File: config.mk
export PLATFORM = ihp-sg13g2
export DESIGN_NAME = serial_fas_ctrl_flat
export DESIGN_NICKNAME = d
export VERILOG_FILES = /design/src/rtl/serial_fas_pkg.sv /design/src/rtl/serial_fas_ctrl_if.sv /design/src/rtl/fas.sv /design/src/rtl/serial_fas_ctrl.sv /design/src/flat_wrapper.sv
export SDC_FILE = /design/constraint.sdc
export NUM_CORES = 1
export LEC_CHECK = 0
export BUFFER_PORTS_ARGS = -buffer_cell sg13g2_buf_2
export CORE_AREA = 18 18 119 122
export CTS_CLUSTER_DIAMETER = 100
export DETAILED_ROUTE_END_ITERATION = 6
export DIE_AREA = 0 0 137 140
export PLACE_DENSITY_LB_ADDON = 0.1
export SLEW_MARGIN = 20
export SYNTH_ARGS = -nofsm -noshare
export SYNTH_HDL_FRONTEND = slang
export SYNTH_HIERARCHICAL = 1
export SYNTH_SLANG_ARGS = --single-unit
File: constraint.sdc
create_clock -name clk -period 1.65 [get_ports clk]
set_input_delay 0.2475 -clock clk [delete_from_list [all_inputs] [get_ports clk]]
set_output_delay 0.2475 -clock clk [all_outputs]
set_load 0.03 [all_outputs]
File: src/rtl/serial_fas_pkg.sv
// Shared types and constants for the bit-serial add/subtract controller.
// Optional overflow output is enabled with SERIAL_FAS_OVF_EN.
package serial_fas_pkg;

  typedef enum logic [1:0] {
    IDLE = 2'd0,
    RUN  = 2'd1,
    DONE = 2'd2
  } state_t;

  localparam logic MODE_ADD = 1'b1;
  localparam logic MODE_SUB = 1'b0;

endpackage

File: src/rtl/serial_fas_ctrl_if.sv
// Request/response bundle between a requester and serial_fas_ctrl.
// The overflow signal exists only when SERIAL_FAS_OVF_EN is defined.
interface serial_fas_ctrl_if #(
  parameter int WIDTH = 8
);
  // Handshake: start is sampled only while idle (busy=0, done=0); the operands
  // and mode are captured on that edge. busy stays high while the operation
  // runs, then done pulses for one cycle with result/carry_out valid and held
  // until the next done. A start seen while busy or done is dropped.
  logic             start;
  logic             a_ns;
  logic [WIDTH-1:0] a_in;
  logic [WIDTH-1:0] b_in;
  logic             busy;
  logic             done;
  logic [WIDTH-1:0] result;
  logic             carry_out;
`ifdef SERIAL_FAS_OVF_EN
  logic             overflow;
`endif

  modport master (
    output start, a_ns, a_in, b_in,
`ifdef SERIAL_FAS_OVF_EN
    input  overflow,
`endif
    input  busy, done, result, carry_out
  );

  modport slave (
    input  start, a_ns, a_in, b_in,
`ifdef SERIAL_FAS_OVF_EN
    output overflow,
`endif
    output busy, done, result, carry_out
  );
endinterface

File: src/rtl/fas.sv
// Gate-level one-bit full adder / full subtractor slice.
// a_ns=1: s=a+b+cin with carry out; a_ns=0: s=a-b-cin with borrow out.
module fas (
  input  logic a,
  input  logic b,
  input  logic cin,
  input  logic a_ns,
  output logic s,
  output logic cout
);
  logic x;
  logic a_eff;
  logic x_eff;

  // Subtraction reuses the carry equation with a and (a^b) inverted,
  // which turns generate/propagate into borrow-generate/borrow-propagate.
  assign x     = a ^ b;
  assign s     = x ^ cin;
  assign a_eff = ~(a ^ a_ns);
  assign x_eff = ~(x ^ a_ns);
  assign cout  = (a_eff & b) | (cin & x_eff);
endmodule

File: src/rtl/serial_fas_ctrl.sv
// Bit-serial add/subtract controller driving a single fas slice, LSB first.
// Define SERIAL_FAS_OVF_EN to add the registered two's-complement overflow flag.
module serial_fas_ctrl
  import serial_fas_pkg::*;
#(
  parameter int WIDTH = 8
) (
  input  logic                 clk,
  input  logic                 rst,
  serial_fas_ctrl_if.slave     bus,
  output logic [1:0]           dbg_state
);
  localparam int CW = (WIDTH > 1) ? $clog2(WIDTH) : 1;
  localparam logic [CW-1:0] LAST_BIT = CW'(WIDTH - 1);

  localparam logic [1:0] S_IDLE = IDLE;
  localparam logic [1:0] S_RUN  = RUN;
  localparam logic [1:0] S_DONE = DONE;

  logic [1:0]       state;
  logic [WIDTH-1:0] a_sh;
  logic [WIDTH-1:0] b_sh;
  logic [WIDTH-1:0] r_sh;
  logic             mode;
  logic             carry;
  logic [CW-1:0]    cnt;
  logic [WIDTH-1:0] result_q;
  logic             carry_out_q;
  logic             s;
  logic             cout;
  logic [WIDTH-1:0] r_next;

  fas u_fas (
    .a    (a_sh[0]),
    .b    (b_sh[0]),
    .cin  (carry),
    .a_ns (mode),
    .s    (s),
    .cout (cout)
  );

  assign r_next = {s, r_sh[WIDTH-1:1]};

`ifdef SERIAL_FAS_OVF_EN
  logic msb_a;
  logic msb_b;
  logic overflow_q;
  logic ovf_next;

  // Final s is the result MSB; overflow compares sign bits captured at load.
  assign ovf_next = (mode == MODE_ADD) ? ((msb_a == msb_b) && (s != msb_a))
                                       : ((msb_a != msb_b) && (s != msb_a));

  always_ff @(posedge clk) begin
    if (rst) begin
      msb_a      <= 1'b0;
      msb_b      <= 1'b0;
      overflow_q <= 1'b0;
    end else if (state == S_IDLE && bus.start) begin
      msb_a <= bus.a_in[WIDTH-1];
      msb_b <= bus.b_in[WIDTH-1];
    end else if (state == S_RUN && cnt == LAST_BIT) begin
      overflow_q <= ovf_next;
    end
  end

  assign bus.overflow = overflow_q;
`endif

  always_ff @(posedge clk) begin
    if (rst) begin
      state       <= S_IDLE;
      a_sh        <= '0;
      b_sh        <= '0;
      r_sh        <= '0;
      mode        <= 1'b0;
      carry       <= 1'b0;
      cnt         <= '0;
      result_q    <= '0;
      carry_out_q <= 1'b0;
    end else begin
      case (state)
        S_IDLE: begin
          if (bus.start) begin
            a_sh  <= bus.a_in;
            b_sh  <= bus.b_in;
            mode  <= bus.a_ns;
            carry <= 1'b0;
            cnt   <= '0;
            state <= S_RUN;
          end
        end
        S_RUN: begin
          r_sh  <= r_next;
          a_sh  <= {1'b0, a_sh[WIDTH-1:1]};
          b_sh  <= {1'b0, b_sh[WIDTH-1:1]};
          carry <= cout;
          cnt   <= cnt + 1'b1;
          if (cnt == LAST_BIT) begin
            result_q    <= r_next;
            carry_out_q <= cout;
            state       <= S_DONE;
          end
        end
        S_DONE:  state <= S_IDLE;
        default: state <= S_IDLE;
      endcase
    end
  end

  assign bus.busy      = (state == S_RUN);
  assign bus.done      = (state == S_DONE);
  assign bus.result    = result_q;
  assign bus.carry_out = carry_out_q;
  assign dbg_state     = state;
endmodule

File: src/flat_wrapper.sv
// flat-port wrapper written by rule: the top's interface ports become plain ports
module serial_fas_ctrl_flat import serial_fas_pkg::*;
#(
  parameter int WIDTH = 8
)
  (clk, rst, dbg_state, bus_start, bus_a_ns, bus_a_in, bus_b_in, bus_busy, bus_done, bus_result, bus_carry_out);
  serial_fas_ctrl_if #(.WIDTH(WIDTH)) bus_i ();
  input  logic clk;
  input  logic rst;
  output logic [1:0] dbg_state;
  input wire logic [$bits(bus_i.start)-1:0] bus_start;
  input wire logic [$bits(bus_i.a_ns)-1:0] bus_a_ns;
  input wire logic [$bits(bus_i.a_in)-1:0] bus_a_in;
  input wire logic [$bits(bus_i.b_in)-1:0] bus_b_in;
  output wire logic [$bits(bus_i.busy)-1:0] bus_busy;
  output wire logic [$bits(bus_i.done)-1:0] bus_done;
  output wire logic [$bits(bus_i.result)-1:0] bus_result;
  output wire logic [$bits(bus_i.carry_out)-1:0] bus_carry_out;
  assign bus_i.start = bus_start;
  assign bus_i.a_ns = bus_a_ns;
  assign bus_i.a_in = bus_a_in;
  assign bus_i.b_in = bus_b_in;
  assign bus_busy = bus_i.busy;
  assign bus_done = bus_i.done;
  assign bus_result = bus_i.result;
  assign bus_carry_out = bus_i.carry_out;
  serial_fas_ctrl #(.WIDTH(WIDTH)) u_core (.clk(clk), .rst(rst), .bus(bus_i), .dbg_state(dbg_state));
endmodule
# After elaboration in Yosys (flattened, before gate mapping)
# Index checks and enable logic that the tools add are counted.
# word_totals
register_bits,40
in_bits,20
out_inout_bits,13
elab_cells,41
# op_classes
add_sub_neg,1
n_eq_ne,5
n_mux,11
n_bitwise,9
n_reduce_logical,6
# op_table
cell,count
8-bit one-hot mux with 2 select lines,2
8-bit 2-to-1 mux,2
2-bit AND reduction,4
3-bit one-hot mux with 2 select lines,1
2-bit 2-to-1 mux,2
2-bit one-hot mux with 2 select lines,1
1-bit bitwise XOR,4
3-bit by 1-bit adder with 3-bit output (second input constant),1
3-bit equality test (second input constant),1
3-bit 2-to-1 mux,1
1-bit bitwise AND,2
2-bit by 1-bit equality test with 1-bit output (second input constant),1
2-bit equality test (second input constant),1
2-bit logical NOT,1
2-bit by 1-bit inequality test with 1-bit output (second input constant),1
2-bit inequality test (second input constant),1
1-bit NOT,2
1-bit one-hot mux with 2 select lines,1
2-bit nonzero test,1
1-bit 2-to-1 mux,1
1-bit OR,1

# Depth between registers and ports, before layout
# Gate-level depths: netlist (run 1).
# logic_depth
depth_word,6
depth_mapped,7
depth_no_buf,5

# Hierarchy
# Netlist (run 1), hierarchy kept.
# modules_own_cells
module,n_inst,cells_per_inst,area_each_um2,seq_area_each_um2
serial_fas_ctrl,1,196,3282.1,1910.6
fas,1,6,67.1,0.0

# Worst setup path after synthesis (run 1)
# No wires, ideal clock.
# synth_timing
path_type,register to register
start,"register u_core.state[1], in the netlist u_core/dbg_state[1]"
end,register u_core.a_sh[3]
setup_time_ns,0.138
arrival_ns,0.848
required_ns,1.512
setup_slack_ns,0.664
stages_incl_launch_ff,6
n_path_buf,2
synth_period_minus_slack_ns,0.986
path_cell_list,dfrbpq_1 > nand2b_1 > buf_4 > buf_1 > nand2_1 > a221oi_1
# synth_between
elab_chain_len,3
word_cells_on_any_way,6
classes_between,eq/ne: 2; mux: 1; reduce/logical: 3
# synth_rtl
element,line_no,text
"start, declared",serial_fas_ctrl.sv:20,logic [1:0] state;
"start signal, assigned",serial_fas_ctrl.sv:72,state <= S_IDLE;
"start signal, assigned",serial_fas_ctrl.sv:90,state <= S_RUN;
"start signal, assigned",serial_fas_ctrl.sv:102,state <= S_DONE;
2-bit by 1-bit equality test with 1-bit output or 2-bit logical NOT (tied branches),serial_fas_ctrl.sv:82,case (state)
2-bit nonzero test (no source line) or 2-bit inequality test (tied branches),n/a,
2-bit AND reduction (no source line),n/a,
"end signal, assigned",serial_fas_ctrl.sv:85,a_sh <= bus.a_in;
"end signal, assigned",serial_fas_ctrl.sv:95,"a_sh <= {1'b0, a_sh[WIDTH-1:1]};"
"end, declared",serial_fas_ctrl.sv:21,logic [WIDTH-1:0] a_sh;
# Parallel ways exist; a longest one is shown, timed or not.
# A chain may end at the register's enable or synchronous reset.

# Final worst setup path (run 1)
# layout_timing
start,"register u_core.state[1], in the netlist u_core/dbg_state[1]"
end,register u_core.a_sh[5]
# The elaborated chain is that of the path after synthesis.

==> qor.json, run 1 <==
{
  "per_instance_average_area_after_synthesis_um2": 16.58,
  "wl_per_cell_um": 20.62,
  "multi_input_area_um2": 1208,
  "rsz0062_at_grt": "false",
  "area_delta_synth_final_pct": 22.21,
  "regArea_um2": 1911,
  "drt-pass1-iter-count": 4,
  "final-hold-violation-count": 0,
  "synthSimpleGateAreaFrac": 0.1647,
  "placed_area_um2": 3957,
  "root_driver": "sg13g2_buf_4",
  "critPathArrivalTime_ps": 1300,
  "synth.yosys.warnings": 5,
  "synth_top_cells_by_area": "sg13g2_dfrbpq_1 57%, sg13g2_nand2_1 10%, sg13g2_a21oi_1 8.7%",
  "timing.final.crit_period_ps": 1221,
  "setup.worst_path.start": "u_core/dbg_state[1]",
  "detailed_place_hpwl_mm": 4.646,
  "die_width_um": 137,
  "final_nets": 311,
  "tap_cells": 0,
  "cp_max_fo": 8,
  "htree_levels": 3,
  "grt_start_max_net_pins": 9,
  "status": "completed",
  "final.setup_skew_ps": 4.522,
  "antenna_violating_nets_post_route": 0,
  "crit_end": "u_core/a_sh[5]",
  "cts-buffers-inserted": 9,
  "setup-tns-final_ps": 0,
  "worst_ir_drop_vdd_mv": 2.993,
  "drt_first_iter_violations": 46,
  "ctsResizeCount": 0,
  "power.leakage_uw": 0.3929,
  "worstSkewPairLatency_ps": 230,
  "max_slew_margin": 0.8631,
  "boundaryPins": 33,
  "grt_usage": 0.04601,
  "gpl.final_weighted_congestion": 0.4834,
  "start_util": 0.3271,
  "main_combinational_cell_family_by_area_after_synthesis": "compound AO/OA/AOI/OAI gates",
  "timing.critical_path.from_type": "register",
  "number_of_synthesized_register_bits": 39,
  "required_ps": 1730,
  "ys_types": 22,
  "preCtsSetupSlack_ps": 403.5,
  "tritoncts_clock_tree": "done",
  "timing.setup.critical_path_class": "reg -> reg",
  "clock_sink_total": 39,
  "drv_slew": 0,
  "synth_top_area_share": 0.5704,
  "setup.worst_path.end_class": "register",
  "synthXorXnorAreaFrac": 0.01300,
  "core_area_um2": 10240,
  "reg2reg_end": "u_core/a_sh[5]",
  "final-setup-viol-count": 0,
  "cts_hold_buf": 0,
  "finalCoreUtilization": 0.3998,
  "vias": 1502,
  "post_cts.repair.setup_buffers": 0,
  "number_of_max_fanout_violations_in_the_final_report": 0,
  "cap_violations": 0,
  "power.total_uw": 1884,
  "syn_inst": 202,
  "globalRouteOverflowTotal": 0,
  "routed_wl_mm": 5.979,
  "remaining_routing_drc_violations": 0,
  "final_min_period_over_clock_period": 0.7402,
  "grt_pass1_wl_mm": 9.568,
  "nFillCells": 670,
  "chip_height_um": 140,
  "rrSetupSlack_ps": 430,
  "fin_ws_ps": 428.8,
  "port_buffers": 32,
  "synth-seq-area-share": 0.5704,
  "p_per_area_nw_per_um2": 460.3,
  "tightest_slew_ps": 343.2,
  "diodes": 0,
  "antenna_found_initial": 0,
  "clkSlewWorstSetupHoldPaths_ps": 40,
  "drive_above_1_share": 0.1517,
  "synth_compound_gate_area_share": 0.1668,
  "num_rows": 27,
  "grt_pass1_vias": 1594,
  "synth_top_cell_by_area": "sg13g2_dfrbpq_1",
  "reg2reg_depth": 5,
  "synth.cell_area_um2": 3349,
  "final_cell_area_um2": 4093,
  "holdCritPathClass": "in -> reg",
  "mux_cell_area_share_after_synthesis": 0.01625,
  "post_drt_via_cell_ratio": 5.179,
  "achievable-frequency_mhz": 818.8,
  "r2r_start": "u_core/dbg_state[1]",
  "die_area_um2": 19180,
  "clock_path_buffers": 2
}
-- stage by stage --
| stage | hold slack (ps) | cells |
|---|---|---|
| after floorplan | 273.3 | 240 |
| after global placement | 285.7 | 280 |
| after detailed placement | 287.8 | 280 |
| after CTS | 182.6 | 290 |
| after global routing | 175.4 | 290 |
| final | 194.7 | 290 |
-- registers in the layout, indices dropped and copies added (netlist names) --
register	flops
u_core/a_sh	8
u_core/b_sh	8
u_core/bus.carry_out	1
u_core/bus.result	8
u_core/carry	1
u_core/cnt	3
u_core/dbg_state	2
u_core/mode	1
u_core/r_sh	7
-- worst max-delay path: stages, from the launching register on --
cell	delay (ps)
sg13g2_dfrbpq_1	250
sg13g2_nand2b_1	150
sg13g2_buf_1	220
sg13g2_buf_1	210
sg13g2_nand2_1	90
sg13g2_a221oi_1	140
-- final cells by class --
cell class | count | share of cell area
clock inverters | 1 | 0.001330
repair buffers | 54 | 0.1104
clock buffers | 9 | 0.03191
multi-input cells | 130 | 0.2952
tie cells | 39 | 0.06915
flip-flops and latches | 39 | 0.4668
inverters | 18 | 0.02527
-- cell usage after synthesis --
cell type        instances
sg13g2_nand2_1          48
sg13g2_dfrbpq_1         39
sg13g2_a21oi_1          32
sg13g2_inv_1            17
sg13g2_a221oi_1         13
sg13g2_nor2_1           10
sg13g2_buf_1             7
sg13g2_buf_2             6
sg13g2_nor2b_1           5
sg13g2_a22oi_1           4
sg13g2_o21ai_1           4
sg13g2_mux2_1            3
sg13g2_nor3_1            3
sg13g2_xnor2_1           3
sg13g2_and2_1            1
sg13g2_buf_4             1
sg13g2_inv_4             1
sg13g2_nand2b_1          1
sg13g2_nand3b_1          1
sg13g2_nand4_1           1
sg13g2_nor3_2            1
sg13g2_tiehi             1
-- power by group --
group          internal (uW)  switching, uW
logic                   52.5           78.6
registers               1320           17.2
clock network            202            212
total                   1580            308
-- cell usage in the layout (no fill, tap or decap), types with 4 or more instances in the layout --
master / n
sg13g2_buf_1: 21
sg13g2_tiehi: 39
sg13g2_a221oi_1: 13
sg13g2_inv_1: 18
sg13g2_a22oi_1: 4
sg13g2_o21ai_1: 4
sg13g2_nor2_1: 10
sg13g2_buf_4: 9
sg13g2_a21oi_1: 32
sg13g2_nor2b_1: 5
sg13g2_nand2_1: 48
sg13g2_buf_2: 33
sg13g2_dfrbpq_1: 39
-- worst min path at each step --
| stage | start | endpoint | slack, ps | depth (start not counted) |
|---|---|---|---|---|
| 2_1_floorplan | u_core/r_sh[1] | u_core/bus.result[0] | 270 | 2 |
| 3_3_place_gp | u_core/bus.carry_out | u_core/bus.carry_out | 290 | 2 |
| 3_5_place_dp | u_core/bus.carry_out | u_core/bus.carry_out | 290 | 2 |
| 4_1_cts | bus_b_in[2] | u_core/b_sh[2] | 180 | 3 |
| 5_1_grt | bus_a_in[2] | u_core/a_sh[2] | 180 | 3 |
| 6_report | bus_b_in[0] | u_core/b_sh[0] | 190 | 3 |
-- cell families after synthesis --
family	after synthesis
XOR/XNOR	3
flip-flops	39
AND/OR/NAND/NOR	71
buffers and inverters	32
multiplexers	3
AO/OA/AOI/OAI	53
other	1
-- metal layers --
metal	up-vias	global-route usage	wire, um
Metal5	-	0	0
Metal4	0	0	15
Metal3	5	0.07550	2748
Metal2	649	0.1137	3216
Metal1	848	-	-
Note: power is estimated with default switching activity, not from simulation.
==> inputs of run 2 (changes only) <==
--- a/config.mk
+++ b/config.mk
@@ -5,11 +5,12 @@
 export SDC_FILE = /design/constraint.sdc
 export NUM_CORES = 1
 export LEC_CHECK = 0
+export ABC_AREA = 1
 export BUFFER_PORTS_ARGS = -buffer_cell sg13g2_buf_2
-export CORE_AREA = 18 18 119 122
+export CORE_AREA = 18 18 124 127
 export CTS_CLUSTER_DIAMETER = 100
 export DETAILED_ROUTE_END_ITERATION = 6
-export DIE_AREA = 0 0 137 140
+export DIE_AREA = 0 0 142 145
 export PLACE_DENSITY_LB_ADDON = 0.1
 export SLEW_MARGIN = 20
 export SYNTH_ARGS = -nofsm -noshare
==> constraint.sdc (replaced) <==
create_clock -name clk -period 1.2 [get_ports clk]
set_input_delay 0.18 -clock clk [delete_from_list [all_inputs] [get_ports clk]]
set_output_delay 0.18 -clock clk [all_outputs]
set_load 0.03 [all_outputs]
==> qor.json, run 2 <==
{
  "critical_path.max_stage_delay_ps": 240,
  "placed_area_um2": 4277,
  "drt-pass1-iter-count": 4,
  "core_area_um2": 11180,
  "timing.critical_path.from_type": "register",
  "clock_sink_total": 39,
  "num_rows": 28,
  "synth_commonest_cells": "45 x sg13g2_nand2_1, 39 x sg13g2_dfrbpq_1, 37 x sg13g2_nor2b_1",
  "power.total_uw": 2803,
  "grt_start_max_net_pins": 9,
  "cts_hold_buf": 0,
  "port_buffers": 32,
  "synth_top_cell_by_area": "sg13g2_dfrbpq_1",
  "final-hold-violation-count": 0,
  "tap_cells": 0,
  "number_of_max_fanout_violations_in_the_final_report": 0,
  "timing.final.crit_period_ps": 1046,
  "drv_slew": 0,
  "grt_usage": 0.04743,
  "per_instance_average_area_after_synthesis_um2": 15.20,
  "clock_path_buffers": 2,
  "routed_wl_mm": 6.553,
  "holdCritPathClass": "in -> reg",
  "final_cell_area_um2": 4429,
  "final_min_period_over_clock_period": 0.8716,
  "path_common_cell": "sg13g2_buf_1",
  "critPathArrivalTime_ps": 1160,
  "synth_flop_cell": "sg13g2_dfrbpq_1",
  "start_util": 0.3331,
  "wl_per_cell_um": 19.56,
  "required_ps": 1310,
  "timing.setup.critical_path_class": "reg -> reg",
  "synth_top_area_share": 0.5132,
  "mostFrequentLayoutCells": "45 x sg13g2_nand2_1, 39 x sg13g2_tiehi, 38 x sg13g2_dfrbpq_1",
  "syn_inst": 245,
  "remaining_routing_drc_violations": 0,
  "critPathSlowestCell": "sg13g2_dfrbpq_2",
  "setup.worst_path.end_class": "register",
  "cts-buffers-inserted": 9,
  "cap_violations": 0,
  "achievable-frequency_mhz": 956.1,
  "synth.cell_area_um2": 3723,
  "antenna_found_initial": 0,
  "vias": 1602,
  "root_driver": "sg13g2_buf_4",
  "gpl.final_weighted_congestion": 0.4561,
  "rsz0062_at_grt": "false",
  "htree_levels": 3,
  "layout.cells.most_common": "sg13g2_nand2_1",
  "drt_first_iter_violations": 39,
  "placedCellCount": 323,
  "drive_above_1_share": 0.1761,
  "cp_max_fo": 8,
  "clkSlewWorstSetupHoldPaths_ps": 40,
  "setup-tns-final_ps": 0,
  "chip_height_um": 145,
  "cp_cell_sequence": "inv_4 -> nor2_2 -> buf_1 -> buf_2 -> buf_1 -> nor2b_1 -> nor3_1 -> nor2_1",
  "hold_slack_ps": 127.3,
  "die_area_um2": 20590,
  "status": "completed",
  "synthMostInstantiatedCell": "sg13g2_nand2_1",
  "grt_pass1_wl_mm": 10.61,
  "diodes": 0,
  "globalRouteOverflowTotal": 0,
  "synth_top_cells_by_area": "sg13g2_dfrbpq_1 51%, sg13g2_nor2b_1 9.0%, sg13g2_nand2_1 8.8%",
  "number_of_synthesized_register_bits": 39,
  "power.leakage_uw": 0.4310,
  "area_delta_synth_final_pct": 18.96,
  "die_width_um": 142,
  "final_cells": 335,
  "worstSkewPairLatency_ps": 230,
  "final.setup_skew_ps": 9.190,
  "synth-seq-area-share": 0.5132,
  "p_per_area_nw_per_um2": 632.9,
  "ys_types": 21,
  "tritoncts_clock_tree": "done",
  "grt_pass1_vias": 1757,
  "final-setup-viol-count": 0,
  "boundaryPins": 33,
  "tightest_slew_ps": 231.3,
  "detailed_place_hpwl_mm": 4.925,
  "max_slew_margin": 0.9077,
  "post_drt_via_cell_ratio": 4.782,
  "synth.yosys.warnings": 5,
  "final_nets": 356,
  "antenna_violating_nets_post_route": 0,
  "worst_ir_drop_vdd_mv": 9.956
}
-- run 2: changes by cell type after synthesis, moves of 4 or more --
cell,change
sg13g2_o21ai_1,+12
sg13g2_nor2_1,+9
sg13g2_nor2b_1,+32
sg13g2_a22oi_1,-4
sg13g2_a221oi_1,-13
sg13g2_nand3_1,+9
sg13g2_nand2_2,+5
sg13g2_a21oi_1,-22
sg13g2_nand2b_1,+14
sg13g2_inv_1,-5
sg13g2_nor3_1,+11
sg13g2_buf_8,+4
sg13g2_buf_1,-7
-- run 2: layout make-up --
class                      instances  area (um2)
tie                               39       283.0
clock buffer                       9       130.6
multi-input combinational        177        1528
sequential                        39        1912
inverter                          15       90.72
clock inverter                     1       5.443
fill                             753        6748
timing repair buffer              55       479.0
-- run 2: logic make-up (layout without fill, tap and decap cells) --
logic type      after synthesis  count (layout)  share of synthesized area
simple gates                149             149                     0.3392
flops                        39              39                     0.5132
buf+inv                      28              80                    0.07456
compound gates               26              26                    0.06335
xor+xnor                      2               2                   0.007797
other cells                   1              39                   0.001949
-- run 2: path summary, 6_finish.rpt --
path	from	end	slack [ps]	cells past startpoint
worst max-delay path	u_core/dbg_state[0]	u_core/b_sh[5]	150	8
worst min-delay path	bus_a_in[7]	u_core/a_sh[7]	130	3
worst max register to register	u_core/dbg_state[0]	u_core/b_sh[5]	150	8
worst min register to register	u_core/r_sh[6]	u_core/bus.result[5]	290	2
-- run 2: metrics by stage --
stage	setup WS [ps]	util
4_1_cts	105.7	0.3961
3_5_place_dp	130.5	0.3826
3_3_place_gp	165.7	0.3826
2_1_floorplan	281.1	-
5_1_grt	49.59	0.3963
6_report	154.1	0.3963
-- run 2: layer usage --
layer   up-vias  GRT usage  wire length (um)
Metal4        0          0                51
Metal2      658     0.1090              3484
Metal5        -          0                 0
Metal1      937          -                 -
Metal3        7    0.08296              3017
-- run 2: power by group --
part	internal [uW]	switching [uW]
registers	1860	34.8
clock network	278	312
logic	146	168
-- run 2: critical path: cells and delay by family (launching register included) --
kind	cells	cell delay (ps)
buffers and inverters	4	460
DFF	1	240
and+or+nand+nor	4	240
-- run 2: repair_timing --
| item | 4_1_cts | 5_1_grt |
|---|---|---|
| setup buffers | 2 | 0 |
| pin swaps | 1 | 0 |
| endpoints found under the setup margin | 1 | 1 |
| hold endpoints to repair | 0 | 0 |
| resized for setup | 0 | 1 |
| cloned | 0 | 0 |
